--- src/rtl/tictactoe_pkg.sv ---
// Shared types and constants for the tic-tac-toe move sequencer.
//   ctrl_state_t : turn controller FSM states
//   cell_t       : 2-bit board cell encoding (empty / player 0 / player 1)
//   N_CELLS_C    : number of board cells
package tictactoe_pkg;

    localparam int N_CELLS_C = 9;

    typedef logic [1:0] cell_t;

    localparam cell_t CELL_EMPTY = 2'b00;
    localparam cell_t CELL_P0    = 2'b01;
    localparam cell_t CELL_P1    = 2'b10;

    typedef enum logic [2:0] {
        IDLE,
        WAIT_MOVE,
        PLACE,
        WAIT_ACK,
        CHECK,
        GAME_OVER
    } ctrl_state_t;

endpackage

--- src/rtl/turn_controller_if.sv ---
// Board-side bus between the turn controller and the board register /
// winner detector.
//   pos      : cell to write
//   jugador  : player owning the request / current turn
//   colocar  : write request to the board
//   colocado : board acknowledge
//   board    : current cell states
//   win      : winner detector output
// master = turn controller, slave = board + winner detector.
interface turn_controller_if
    import tictactoe_pkg::*;
#(
    parameter int N_CELLS = N_CELLS_C
);
    logic [3:0]              pos;
    logic                    jugador;
    logic                    colocar;
    logic                    colocado;
    cell_t [N_CELLS-1:0]     board;
    logic                    win;

    modport master (
        output pos, jugador, colocar,
        input  colocado, board, win
    );

    modport slave (
        input  pos, jugador, colocar,
        output colocado, board, win
    );
endinterface

--- src/rtl/turn_timer.sv ---
// Idle-turn timer used for automatic moves (built only with TURN_TIMEOUT_EN).
//   clk, rst  : clock, asynchronous active-low reset
//   load      : reload the down-counter (state change or rejected confirm)
//   board     : current cell states
//   expire    : idle time used up and an empty cell exists
//   empty_pos : lowest-index empty cell
// The counter is reloaded with TIMEOUT_CYC-2 so that, counting the cycle in
// which WAIT_MOVE is entered, the automatic move leaves WAIT_MOVE on the
// TIMEOUT_CYC-1'th edge and colocar rises TIMEOUT_CYC cycles after entry.
module turn_timer
    import tictactoe_pkg::*;
#(
    parameter int N_CELLS     = N_CELLS_C,
    parameter int TIMEOUT_CYC = 500
) (
    input  logic                clk,
    input  logic                rst,
    input  logic                load,
    input  cell_t [N_CELLS-1:0] board,
    output logic                expire,
    output logic [3:0]          empty_pos
);
    localparam int CW = $clog2(TIMEOUT_CYC + 1);

    logic [CW-1:0] cnt_q, cnt_d;
    logic          any_empty;

    always_comb begin
        if (load) begin
            cnt_d = CW'(TIMEOUT_CYC - 2);
        end else if (cnt_q != '0) begin
            cnt_d = cnt_q - 1'b1;
        end else begin
            cnt_d = cnt_q;
        end
    end

    always_ff @(posedge clk or negedge rst) begin
        if (!rst) begin
            cnt_q <= CW'(TIMEOUT_CYC - 2);
        end else begin
            cnt_q <= cnt_d;
        end
    end

    // Scan from the top so the lowest empty index wins.
    always_comb begin
        empty_pos = '0;
        any_empty = 1'b0;
        for (int i = N_CELLS - 1; i >= 0; i--) begin
            if (board[i] == CELL_EMPTY) begin
                empty_pos = 4'(i);
                any_empty = 1'b1;
            end
        end
    end

    assign expire = (cnt_q == '0) && any_empty;

endmodule

--- src/rtl/turn_controller.sv ---
// Move sequencer in front of the board register.
//   clk, rst   : clock, asynchronous active-low reset
//   start      : begins a game from IDLE
//   pos_in     : cell selected by the current player
//   confirm    : commit pos_in
//   bus        : board-side request/ack bus (pos, jugador, colocar,
//                colocado, board, win)
//   invalid    : 1-cycle pulse for a rejected confirm
//   game_over  : sticky until reset
//   draw       : sticky, full board without a win
//   winner     : winning player, valid when game_over && !draw
// Optional feature: define TURN_TIMEOUT_EN to auto-play the lowest empty
// cell after TIMEOUT_CYC idle cycles in WAIT_MOVE.
module turn_controller
    import tictactoe_pkg::*;
#(
    parameter int N_CELLS = N_CELLS_C,
    parameter int WIN_LAT = 1
`ifdef TURN_TIMEOUT_EN
    ,
    parameter int TIMEOUT_CYC = 500
`endif
) (
    input  logic              clk,
    input  logic              rst,
    input  logic              start,
    input  logic [3:0]        pos_in,
    input  logic              confirm,
    turn_controller_if.master bus,
    output logic              invalid,
    output logic              game_over,
    output logic              draw,
    output logic              winner
);
    localparam int LW = (WIN_LAT > 1) ? $clog2(WIN_LAT) : 1;

    ctrl_state_t   state_q, state_d;
    logic [3:0]    pos_q, pos_d;
    logic          jug_q, jug_d;
    logic          colocar_q, colocar_d;
    logic          invalid_q, invalid_d;
    logic          over_q, over_d;
    logic          draw_q, draw_d;
    logic          winner_q, winner_d;
    logic [3:0]    move_cnt_q, move_cnt_d;
    logic [LW-1:0] lat_q, lat_d;
    logic          cell_ok;

    // Confirmed cell must be on the board and empty; out-of-range pos_in
    // never matches any index.
    always_comb begin
        cell_ok = 1'b0;
        for (int i = 0; i < N_CELLS; i++) begin
            if (pos_in == 4'(i) && bus.board[i] == CELL_EMPTY) begin
                cell_ok = 1'b1;
            end
        end
    end

`ifdef TURN_TIMEOUT_EN
    logic       tmr_load;
    logic       tmr_expire;
    logic [3:0] tmr_pos;

    assign tmr_load = (state_q != WAIT_MOVE) || (confirm && !cell_ok);

    turn_timer #(
        .N_CELLS     (N_CELLS),
        .TIMEOUT_CYC (TIMEOUT_CYC)
    ) u_timer (
        .clk       (clk),
        .rst       (rst),
        .load      (tmr_load),
        .board     (bus.board),
        .expire    (tmr_expire),
        .empty_pos (tmr_pos)
    );
`endif

    always_comb begin
        state_d    = state_q;
        pos_d      = pos_q;
        jug_d      = jug_q;
        colocar_d  = colocar_q;
        invalid_d  = 1'b0;
        over_d     = over_q;
        draw_d     = draw_q;
        winner_d   = winner_q;
        move_cnt_d = move_cnt_q;
        lat_d      = lat_q;

        case (state_q)
            IDLE: begin
                if (start) begin
                    state_d = WAIT_MOVE;
                end
            end
            WAIT_MOVE: begin
                if (confirm) begin
                    if (cell_ok) begin
                        pos_d   = pos_in;
                        state_d = PLACE;
                    end else begin
                        invalid_d = 1'b1;
                    end
                end
`ifdef TURN_TIMEOUT_EN
                else if (tmr_expire) begin
                    pos_d   = tmr_pos;
                    state_d = PLACE;
                end
`endif
            end
            PLACE: begin
                colocar_d = 1'b1;
                state_d   = WAIT_ACK;
            end
            WAIT_ACK: begin
                if (bus.colocado) begin
                    colocar_d = 1'b0;
                    lat_d     = '0;
                    state_d   = CHECK;
                    if (move_cnt_q != 4'(N_CELLS)) begin
                        move_cnt_d = move_cnt_q + 1'b1;
                    end
                end
            end
            CHECK: begin
                // Give the winner detector WIN_LAT cycles to see the new cell.
                if (lat_q == LW'(WIN_LAT - 1)) begin
                    if (bus.win) begin
                        over_d   = 1'b1;
                        winner_d = jug_q;
                        state_d  = GAME_OVER;
                    end else if (move_cnt_q == 4'(N_CELLS)) begin
                        over_d  = 1'b1;
                        draw_d  = 1'b1;
                        state_d = GAME_OVER;
                    end else begin
                        jug_d   = ~jug_q;
                        state_d = WAIT_MOVE;
                    end
                end else begin
                    lat_d = lat_q + 1'b1;
                end
            end
            GAME_OVER: begin
                state_d = GAME_OVER;
            end
            default: begin
                state_d = IDLE;
            end
        endcase
    end

    always_ff @(posedge clk or negedge rst) begin
        if (!rst) begin
            state_q    <= IDLE;
            pos_q      <= '0;
            jug_q      <= 1'b0;
            colocar_q  <= 1'b0;
            invalid_q  <= 1'b0;
            over_q     <= 1'b0;
            draw_q     <= 1'b0;
            winner_q   <= 1'b0;
            move_cnt_q <= '0;
            lat_q      <= '0;
        end else begin
            state_q    <= state_d;
            pos_q      <= pos_d;
            jug_q      <= jug_d;
            colocar_q  <= colocar_d;
            invalid_q  <= invalid_d;
            over_q     <= over_d;
            draw_q     <= draw_d;
            winner_q   <= winner_d;
            move_cnt_q <= move_cnt_d;
            lat_q      <= lat_d;
        end
    end

    assign bus.pos     = pos_q;
    assign bus.jugador = jug_q;
    assign bus.colocar = colocar_q;
    assign invalid     = invalid_q;
    assign game_over   = over_q;
    assign draw        = draw_q;
    assign winner      = winner_q;

endmodule

--- src/flat_wrapper.sv ---
// flat-port wrapper written by rule: the top's interface ports become plain ports
module turn_controller_flat import tictactoe_pkg::*;
#(
    parameter int N_CELLS = N_CELLS_C,
    parameter int WIN_LAT = 1

)
  (clk, rst, start, pos_in, confirm, invalid, game_over, draw, winner, bus_pos, bus_jugador, bus_colocar, bus_colocado, bus_board, bus_win);
  turn_controller_if #(.N_CELLS(N_CELLS)) bus_i ();
  input  logic clk;
  input  logic rst;
  input  logic start;
  input  logic [3:0] pos_in;
  input  logic confirm;
  output logic invalid;
  output logic game_over;
  output logic draw;
  output logic winner;
  output wire logic [$bits(bus_i.pos)-1:0] bus_pos;
  output wire logic [$bits(bus_i.jugador)-1:0] bus_jugador;
  output wire logic [$bits(bus_i.colocar)-1:0] bus_colocar;
  input wire logic [$bits(bus_i.colocado)-1:0] bus_colocado;
  input wire logic [$bits(bus_i.board)-1:0] bus_board;
  input wire logic [$bits(bus_i.win)-1:0] bus_win;
  assign bus_pos = bus_i.pos;
  assign bus_jugador = bus_i.jugador;
  assign bus_colocar = bus_i.colocar;
  assign bus_i.colocado = bus_colocado;
  assign bus_i.board = bus_board;
  assign bus_i.win = bus_win;
  turn_controller #(.N_CELLS(N_CELLS), .WIN_LAT(WIN_LAT)) u_core (.clk(clk), .rst(rst), .start(start), .pos_in(pos_in), .confirm(confirm), .bus(bus_i), .invalid(invalid), .game_over(game_over), .draw(draw), .winner(winner));
endmodule
--- config.mk ---
export PLATFORM = ihp-sg13g2
export DESIGN_NAME = turn_controller_flat
export DESIGN_NICKNAME = d
export VERILOG_FILES = /design/src/rtl/tictactoe_pkg.sv /design/src/rtl/turn_controller_if.sv /design/src/rtl/turn_timer.sv /design/src/rtl/turn_controller.sv /design/src/flat_wrapper.sv
export SDC_FILE = /design/constraint.sdc
export NUM_CORES = 1
export LEC_CHECK = 0
export BUFFER_PORTS_ARGS = -buffer_cell sg13g2_buf_1
export CAP_MARGIN = 20
export CORE_MARGIN = 18
export CORE_UTILIZATION = 25
export DETAILED_ROUTE_END_ITERATION = 16
export PLACE_DENSITY = 0.45
export SYNTH_ARGS = -nofsm -noshare
export SYNTH_HDL_FRONTEND = slang
export SYNTH_SLANG_ARGS = --single-unit
--- constraint.sdc ---
create_clock -name clk -period 2 [get_ports clk]
set_clock_uncertainty 0.05 [all_clocks]
set_input_delay 0.4 -clock clk [delete_from_list [all_inputs] [get_ports clk]]
set_output_delay 0.4 -clock clk [all_outputs]
set_load 0.02 [all_outputs]
Word level (Yosys, flattened, before mapping)
Cells that the tools add are included.
{"block": "op_classes", "addsub": 2, "n_eq_ne": 20, "n_mux": 26, "bitwise_logic": 4, "n_reduce_logical": 32}
{"cell": "$mux 3", "count": 7}
{"cell": "$logic_not 2->1", "count": 9}
{"cell": "$pmux 3 s6", "count": 1}
{"cell": "$eq 4x3->1 const B", "count": 4}
{"cell": "$mux 1", "count": 16}
{"cell": "$reduce_and 3->1", "count": 4}
{"cell": "$logic_and 1x1->1", "count": 9}
{"cell": "$eq 4x2->1 const B", "count": 2}
{"cell": "$eq 4x4->1 const B", "count": 2}
{"cell": "$ne 2x2->1 const B", "count": 4}
{"cell": "$reduce_and 4->1", "count": 2}
{"cell": "$eq 3x2->1 const B", "count": 2}
{"cell": "$eq 3x3->1 const B", "count": 2}
{"cell": "$reduce_bool 2->1", "count": 3}
{"cell": "$reduce_and 5->1", "count": 1}
{"cell": "$add 4x1->4 const B", "count": 1}
{"cell": "$eq 4x1->1 const B", "count": 1}
{"cell": "$logic_not 4->1", "count": 1}
{"cell": "$ne 4x4->1 const B", "count": 1}
{"cell": "$not 1->1", "count": 4}
{"cell": "$pmux 1 s2", "count": 2}
{"cell": "$reduce_and 2->1", "count": 2}
{"cell": "$eq 3x1->1 const B", "count": 1}
{"cell": "$logic_not 3->1", "count": 1}
{"cell": "2 further kinds", "count": 2}
{"block": "totals", "reg_bits": 18, "elab_cells": 94}

Depth between registers and ports, before layout
Gate-level depths: netlist of the first run.
{"block": "logic_depth", "word_depth": 14, "mapped_depth": 7, "ltp_nobuf": 6}

Least setup slack after synthesis of the first run
No wires, ideal clock.
{"block": "synth_path", "path_kind": "input to register", "startpoint": "input port pos_in[0]", "endpoint": "register u_core.pos_q[0], in the netlist u_core.bus.pos[0]", "arrival_ps": 1136, "required_ps": 1828, "path_slack_ps": 693, "stages": 7, "path_buffers": 1, "cell_sequence": "buf_16 -> nor2_2 -> a221oi_1 -> or3_1 -> or4_1 -> a21oi_2 -> o21ai_1"}
{"block": "synth_via", "elab_chain_len": 12, "elab_cells_between_ends": 28}
{"item": "from (decl)", "line": "flat_wrapper.sv:13", "source": "input logic [3:0] pos_in;"}
{"item": "$logic_not 4->1", "line": "turn_controller.sv:54", "source": "if (pos_in == 4'(i) && bus.board[i] == CELL_EMPTY) begin"}
{"item": "$logic_and 1x1->1", "line": "turn_controller.sv:54"}
{"item": "$mux 1 (9 in a row)", "line": "turn_controller.sv:54"}
{"item": "$reduce_and 3->1 (no source line)"}
{"item": "to (signal assigned)", "line": "turn_controller.sv:170", "source": "pos_q <= pos_d;"}
{"item": "to (decl)", "line": "turn_controller.sv:38", "source": "logic [3:0] pos_q, pos_d;"}
Several ways; a longest one is shown, not always the timed one.
A chain may end at the register's enable or synchronous reset.

Final worst setup path of the first run
{"block": "layout_path", "startpoint": "input port pos_in[1]", "endpoint": "register u_core.pos_q[0], in the netlist u_core.bus.pos[0]"}
{"block": "layout_via", "elab_chain_len": 12, "elab_cells_between_ends": 28}
{"item": "$logic_not 4->1", "line": "turn_controller.sv:54"}
{"item": "$logic_and 1x1->1", "line": "turn_controller.sv:54"}
{"item": "$mux 1 (8 in a row)", "line": "turn_controller.sv:54"}
{"item": "$mux 1 (*)", "line": "turn_controller.sv:54"}
{"item": "$reduce_and 3->1 (no source line) (*)"}
Every way passes the cells marked *; elsewhere a longest branch is shown, timed or not.

==> flow_summary.ini, run 1 <==
[setup_path]
critPathMaxFanout = 6
setup.worst_path.end_class = flip-flop
startpoint_type = input pin
cp.required_ns = 2.01
r2r_slack_ns = 0.97
reg2reg_to = u_core.move_cnt_q[3]$_DFFE_PN0P_
path_class = input pin to flip-flop
rr_startpoint = u_core.state_q[2]$_DFFE_PN0P_
reg2regPathDepth = 5
arrival_ns = 1.34

[die]
die_h_um = 118.0
rows = 21
core_mm2 = 0.006477
die_area_mm2 = 0.01393
tap_cells = 0
dieWidth_um = 118.0
initial_utilization_pct = 25.97
io_pins = 38

[final_layout]
final_cell_mix = buf_1, dfrbpq_1, inv_1
final_common_cell = buf_1
drive_gt1_share_pct = 8.844
final_core_util_pct = 31.12
area_growth_pct = 19.85
fin_nets = 174
diodes = 0

[route]
route.metal3.wl_um = 1379
ant_nets = 0
drt-wirelength-per-cell_um = 22.99
wl_um = 3380
first_iter_violations = 40
drt-pass1-iter-count = 3
drt-metal2-wl_um = 2000
wl_metal4_um = 0
viasPerCell = 5.469
drc = 0
num_vias = 804

[synthesis]
synth_warnings = 1
synth_cell_types = 27
synth_cells = 100
syn-num-nets = 128
syn_area_per_cell_um2 = 16.82
synth_area_mm2 = 0.001682
ys_seq_area_share_pct = 49.51
synth_seq_cells = 17

[sta]
whs_ns = 0.2287
drv_fanout = 0
fmax_mhz = 751.7
finalHoldViolCount = 0
tightest_slew_ns = 0.2582
drv_slew = 0
setup_viol = 0
rsz0062_at_grt = false
fin_setup_tns_ns = 0
post-route-period-util_pct = 66.51
period_needed_ns = 1.330
slew_headroom_pct = 89.70

[clock_network]
cts_resized = 0
h-tree-depth = 2
hold_buffers = 0
cts_buffer_depth = 2
clock_sinks = 17
insertion_delay_ns = 0.18
cts_root_buffer = buf_4
cts_tree = done
cts_buffers = 5
cts_setup_buffers = 0
clkTransAtPathRegs_ns = 0.04

[job]
maxCapViolCount = 0

[global_route]
grt.total_usage_pct = 3.535
grt_pass1_vias = 911
grt_pass1_wl_um = 5472
antenna_found_initial = 0
overflow = 0
grt_max_degree = 9

[run_status]
outcome = completed

[pwr]
max-vdd-ir-drop_mv = 5.038
power.leakage_uw = 0.2796
cellPowerDensity_mw_per_mm2 = 547.0

[worst_hold_path]
hold_end = u_core.state_q[1]$_DFFE_PN0P_
hold_path.startpoint = u_core.state_q[2]$_DFFE_PN0P_
min_path_type = flip-flop to flip-flop
whs_path_depth = 1

[placed_design]
routabilityCongestion = 0.4664
portBuffers = 37
hpwlAfterDp_um = 2906
-- sequential cells by signal (all words and copies together), names as in the netlist --
| name | flops |
|---|---|
| u_core.state_q | 3 |
| u_core.game_over | 1 |
| u_core.draw | 1 |
| u_core.bus.colocar | 1 |
| u_core.bus.jugador | 1 |
| u_core.bus.pos | 4 |
| u_core.invalid | 1 |
| u_core.winner | 1 |
| u_core.move_cnt_q | 4 |
-- metal layers --
metal   vias to the layer above  part of all wire (%)  GRT usage (%)
Metal3                        0                    41          5.270
Metal2                      350                    59          9.400
Metal1                      454                     -              -
Metal4                        0                     0              0
Metal5                        -                     0              0
-- per-stage QoR --
stage,instances,power [µW],cell area (µm²),worst slack [ns]
after floorplan,100,842.0,1682,0.6925
after global placement,139,937.1,1927,0.4959
after detailed placement,139,937.8,1927,0.4736
after CTS,147,1116,2016,0.6693
after global routing,147,1168,2016,0.5694
final,147,1103,2016,0.6698
-- critical path, stage by stage --
cell,delay [ns]
buf_1,0.12
inv_1,0.08
nor4_1,0.20
nor4_2,0.11
or4_1,0.24
a21oi_2,0.12
o21ai_1,0.08
-- cell type report --
type	count	area, µm²
Inverter	10	54.43
Fill cell	466	4462
Clock buffer	5	72.58
Timing Repair Buffer	40	290.3
Clock inverter	3	16.33
Sequential cell	17	832.8
Multi-Input combinational cell	72	749.3
-- cell usage after synthesis --
library cell,instances,share of area (%)
xnor2_1,3,2.6
a21oi_2,1,0.86
and2_1,1,0.54
nor2b_1,1,0.54
or4_1,1,0.86
nor2_1,8,3.5
nand3_1,4,2.2
or2_1,2,1.1
nor3_2,2,1.9
xor2_1,1,0.86
nor4_2,3,3.9
nand2b_1,5,2.7
nand2_1,7,3.0
nor2_2,2,1.3
dfrbpq_1,17,50
inv_1,10,3.2
a221oi_1,1,0.86
or3_1,1,0.76
o21ai_1,9,4.9
mux2_1,1,1.1
a21o_1,1,0.76
nor4_1,4,2.6
nand3b_1,1,0.76
nand4_1,1,0.65
a21oi_1,2,1.1
nor3_1,10,5.4
buf_16,1,2.7
-- worst max-delay path by stage --
stage               startpoint                       endpoint  slack [ns]  cells after the start
finish               pos_in[1]  u_core.bus.pos[0]$_DFFE_PN0P_        0.67                      7
global route         pos_in[0]  u_core.bus.pos[2]$_DFFE_PN0P_        0.57                      7
CTS                  pos_in[1]  u_core.bus.pos[0]$_DFFE_PN0P_        0.67                      7
detailed placement   pos_in[1]  u_core.bus.pos[0]$_DFFE_PN0P_        0.47                      7
global placement     pos_in[1]  u_core.bus.pos[0]$_DFFE_PN0P_        0.50                      7
floorplan            pos_in[0]  u_core.bus.pos[0]$_DFFE_PN0P_        0.69                      7
-- power by group --
group / switching [µW] / internal, µW
logic: 148 / 92.9
clock network: 81.3 / 96.2
registers: 54.2 / 630
-- cell families after synthesis --
family | share of synthesized area, %
DFF | 49.51
AOI/OAI and AO/OA | 8.414
muxes | 1.079
and+or+nand+nor | 31.61
xor gates and xnor gates | 3.452
buffers and inverters | 5.933
(Power assumes the default switching activity.)
==> inputs of run 2 (changes only) <==
--- a/config.mk
+++ b/config.mk
@@ -10,7 +10,7 @@
 export CORE_MARGIN = 18
 export CORE_UTILIZATION = 25
 export DETAILED_ROUTE_END_ITERATION = 16
-export PLACE_DENSITY = 0.45
+export PLACE_DENSITY = 0.47
 export SYNTH_ARGS = -nofsm -noshare
 export SYNTH_HDL_FRONTEND = slang
 export SYNTH_SLANG_ARGS = --single-unit
==> constraint.sdc (replaced) <==
create_clock -name clk -period 1.1 [get_ports clk]
set_clock_uncertainty 0.05 [all_clocks]
set_input_delay 0.22 -clock clk [delete_from_list [all_inputs] [get_ports clk]]
set_output_delay 0.22 -clock clk [all_outputs]
set_load 0.02 [all_outputs]
==> run 2 against run 1 <==
Cell count grew 9.5%. Critical path depth grew 1. First-iteration DRC count shrank 15%. Sequential power grew 83%. Via count grew 11%. Wire length grew 8.3%. Setup slack lost 0.60 ns. Hold slack lost 0.0092 ns.
==> flow_summary.ini, run 2 (same netlist as run 1, synthesis figures left out) <==
[final_layout]
fin_nets = 188
drive_gt1_share_pct = 16.15
final_common_cell = buf_1
final_cells = 161
fillers = 433
area_growth_pct = 37.65
fin_area_mm2 = 0.002315
diodes = 0
final_cell_mix = buf_1, dfrbpq_1, inv_1

[global_route]
grt_pass1_wl_um = 5479
grt_max_degree = 9
grt_pass1_vias = 892
antenna_found_initial = 0
grt.total_usage_pct = 3.616
overflow = 0

[die]
core_mm2 = 0.006477
die_h_um = 118.0
initial_utilization_pct = 25.97
io_pins = 38
die_area_mm2 = 0.01393
rows = 21
tap_cells = 0
dieWidth_um = 118.0

[pwr]
p_clk_share_pct = 15.5
p_sw_share_pct = 25.63
comb_power_share_pct = 23.9
p_sw_uw = 526.7
power_frac_seq_pct = 60.7
cellPowerDensity_mw_per_mm2 = 887.5
p_int_uw = 1528
max-vdd-ir-drop_mv = 4.038
power.leakage_uw = 0.2699
power_uw = 2055

[route]
drt-metal2-wl_um = 2127
top_layer = Metal4
viasPerCell = 5.534
drc = 0
num_vias = 891
route.metal3.wl_um = 1374
ant_nets = 0
drt-pass1-iter-count = 4
wl_metal4_um = 159
wl_um = 3660
drt-wirelength-per-cell_um = 22.73
first_iter_violations = 34

[sta]
period_needed_ns = 1.030
worst_slack_ns = 0.06959
setup_viol = 0
fmax_mhz = 970.5
tightest_slew_ns = 0.2453
rsz0062_at_grt = false
finalHoldViolCount = 0
slew_headroom_pct = 90.22
whs_ns = 0.2195
post-route-period-util_pct = 93.67
drv_slew = 0
drv_fanout = 0

[clock_network]
cts_buffer_depth = 2
h-tree-depth = 2
cts_tree = done
cts_buffers = 5
hold_buffers = 0
clkTransAtPathRegs_ns = 0.04
clock_sinks = 17
insertion_delay_ns = 0.18
cts_root_buffer = buf_4

[worst_hold_path]
whs_path_depth = 3
hold_path.startpoint = bus_win
min_path_type = input pin to flip-flop

[setup_path]
reg2regPathDepth = 4
startpoint_type = input pin
setup.worst_path.end_class = flip-flop
rr_startpoint = u_core.state_q[0]$_DFFE_PN0P_
path_class = input pin to flip-flop
critPathMaxFanout = 6
arrival_ns = 1.05
startpoint = pos_in[1]
cp.required_ns = 1.11

[placed_design]
post-place-ws_ns = -0.2128
hpwlAfterDp_um = 3008
portBuffers = 37
post_dp_cell_area_mm2 = 0.002048
dp.cells = 152
routabilityCongestion = 0.4633

[job]
maxCapViolCount = 0

[run_status]
outcome = completed
## run 2: metrics by stage
step	setup TNS, ns	util [%]
global placement	-1.092	31.62
CTS	0	33.03
finish	0	35.74
global route	0	35.74
floorplan	-0.01064	-
detailed placement	-1.310	31.62
## run 2: cell type report
class | count | area [µm²] | area share (%)
flip-flops and latches | 17 | 832.8 | 35.97
multi-input cells | 72 | 787.5 | 34.01
clock inverters | 3 | 16.33 | 0.7053
clock buffers | 5 | 72.58 | 3.135
repair buffers | 54 | 549.8 | 23.75
inverters | 10 | 56.25 | 2.429
## run 2: worst max-delay path: stages
cell      delay (ns)
buf_16          0.06
buf_1           0.06
nand2b_1        0.06
nor3_2          0.04
or3_1           0.16
or4_1           0.25
a21oi_2         0.13
o21ai_1         0.07
## run 2: power groups by stage
stage / Sequential (µW) / Combinational, µW / Clock, µW
floorplan: 1320 / 212 / 0
global placement: 1250 / 467 / 0
detailed placement: 1260 / 467 / 0
CTS: 1250 / 471 / 325
global route: 1270 / 554 / 353
finish: 1250 / 490 / 318
## run 2: repair_timing
item,CTS,global route
pin swaps,2,13
endpoints found under the setup margin,4,10
setup buffers,0,1
resized for setup,1,20
## run 2: path summary, 6_finish.rpt
kind,to,slack (ns)
max,u_core.bus.pos[2]$_DFFE_PN0P_,0.07
min,u_core.draw$_DFFE_PN0P_,0.22
max reg2reg,u_core.move_cnt_q[3]$_DFFE_PN0P_,0.11
min reg2reg,u_core.state_q[1]$_DFFE_PN0P_,0.23
max in group asynchronous,u_core.move_cnt_q[1]$_DFFE_PN0P_,0.49
min in group asynchronous,u_core.move_cnt_q[2]$_DFFE_PN0P_,0.36
## run 2: metal layers
metal | global-route usage, % | up-vias
Metal4 | 0 | 0
Metal3 | 5.064 | 22
Metal2 | 10.05 | 385
Metal5 | 0 | -
Metal1 | - | 484
==> inputs of run 3 (changes only) <==
==> constraint.sdc (replaced) <==
create_clock -name clk -period 1.1 [get_ports clk]
set_clock_uncertainty 0.05 [all_clocks]
set_input_delay 0.055 -clock clk [delete_from_list [all_inputs] [get_ports clk]]
set_output_delay 0.055 -clock clk [all_outputs]
set_load 0.02 [all_outputs]
==> run 3 against run 2 <==
Combinational power down 3%. Register-to-register slack better by 0.04 ns. Fmax up 3.5%. Critical endpoint is now u_core.bus.pos[1]$_DFFE_PN0P_. Largest cell class unchanged.
==> flow_summary.ini, run 3 (same netlist as run 1, synthesis figures left out) <==
[run_status]
outcome = completed

[sta]
post-route-period-util_pct = 90.48
fmax_mhz = 1005
finalHoldViolCount = 0
period_needed_ns = 0.9953
drv_fanout = 0
setup_viol = 0
slew_headroom_pct = 90.59
tightest_slew_ns = 0.2361
drv_slew = 0
rsz0062_at_grt = false

[clock_network]
cts_root_buffer = buf_4
insertion_delay_ns = 0.18
clock_sinks = 17
h-tree-depth = 2
hold_buffers = 0
cts_buffer_depth = 2
cts_setup_buffers = 0
cts_resized = 0
clkTransAtPathRegs_ns = 0.04
cts_buffers = 5
cts_tree = done

[placed_design]
portBuffers = 37
hpwlAfterDp_um = 3062
post_dp_cell_area_mm2 = 0.002016
routabilityCongestion = 0.4620

[final_layout]
final_core_util_pct = 32.66
final_common_cell = buf_1
fin_area_mm2 = 0.002116
area_growth_pct = 25.78
drive_gt1_share_pct = 9.434
multi_input_area_um2 = 760.2
fin_nets = 186
final_cell_mix = buf_1, dfrbpq_1, inv_1
diodes = 0
fillers = 443
register_area_um2 = 832.8

[setup_path]
path_class = input pin to flip-flop
rr_startpoint = u_core.state_q[2]$_DFFE_PN0P_
reg2regPathDepth = 5
setup.worst_path.end_class = flip-flop
arrival_ns = 1.00
critPathMaxFanout = 8
cp.required_ns = 1.10
reg2reg_to = u_core.move_cnt_q[3]$_DFFE_PN0P_
startpoint = pos_in[0]
crit_end = u_core.bus.pos[1]$_DFFE_PN0P_
startpoint_type = input pin
r2r_slack_ns = 0.15

[global_route]
grt_max_degree = 9
overflow = 0
grt.total_usage_pct = 3.734
grt_pass1_wl_um = 5572
antenna_found_initial = 0
grt_pass1_vias = 917

[route]
drt-wirelength-per-cell_um = 22.31
drt-pass1-iter-count = 4
viasPerCell = 5.214
num_vias = 829
first_iter_violations = 25
wl_um = 3548
ant_nets = 0
drc = 0

[job]
maxCapViolCount = 0

[pwr]
power_uw = 2031
max-vdd-ir-drop_mv = 8.534
power.leakage_uw = 0.2780
cellPowerDensity_mw_per_mm2 = 960.2

[die]
io_pins = 38
die_area_mm2 = 0.01393
rows = 21
initial_utilization_pct = 25.97
core_mm2 = 0.006477
tap_cells = 0
die_h_um = 118.0
dieWidth_um = 118.0

[worst_hold_path]
hold_path.startpoint = pos_in[2]
min_path_type = input pin to flip-flop
-- run 3: changes by cell type in the layout (fill, tap and decap cells not counted), sizes merged --
cell	before	now
buf	59	57
-- run 3: worst max-delay path, cell delays in order --
cell	delay, ns
buf_1	0.16
nor4_2	0.08
nand2b_1	0.12
nor4_2	0.21
or4_1	0.17
a21oi_2	0.10
o21ai_1	0.10
-- run 3: worst min path at each step --
stage | end | slack, ns | depth (start not counted)
final | u_core.bus.pos[2]$_DFFE_PN0P_ | 0.04 | 3
after floorplan | u_core.bus.colocar$_DFFE_PN0P_ | 0.10 | 0
after global routing | u_core.bus.pos[2]$_DFFE_PN0P_ | 0.04 | 3
after detailed placement | u_core.game_over$_DFFE_PN0P_ | 0.22 | 1
after global placement | u_core.bus.pos[2]$_DFFE_PN0P_ | 0.22 | 3
after CTS | u_core.bus.pos[2]$_DFFE_PN0P_ | 0.03 | 3
-- run 3: area by class of cell --
cell class	instances	share of cell area, %
clock buffers	5	3.431
clock inverters	3	0.7719
inverters	10	2.573
multi-input cells	72	35.93
flip-flops and latches	17	39.37
repair buffers	52	17.92
-- run 3: metrics by stage --
step	setup WS [ns]	hold WS (ns)	std cells	TNS [ns]
after floorplan	0.1375	0.1020	100	0
after global placement	-0.02901	0.2184	151	-0.1334
after detailed placement	-0.1071	0.2244	151	-0.4138
after CTS	0.08064	0.03443	159	0
after global routing	0.01141	0.03599	159	0
final	0.1047	0.04167	159	0
-- run 3: metal layers --
| layer | routed length (µm) | track usage [%] |
|---|---|---|
| Metal4 | 8 | 0 |
| Metal2 | 2228 | 10.53 |
| Metal3 | 1310 | 5.116 |
| Metal5 | 0 | 0 |
-- run 3: report_power, final --
part	switching, µW	internal, µW
clock network	145	175
logic	289	187
registers	90.8	1150
total	524	1510
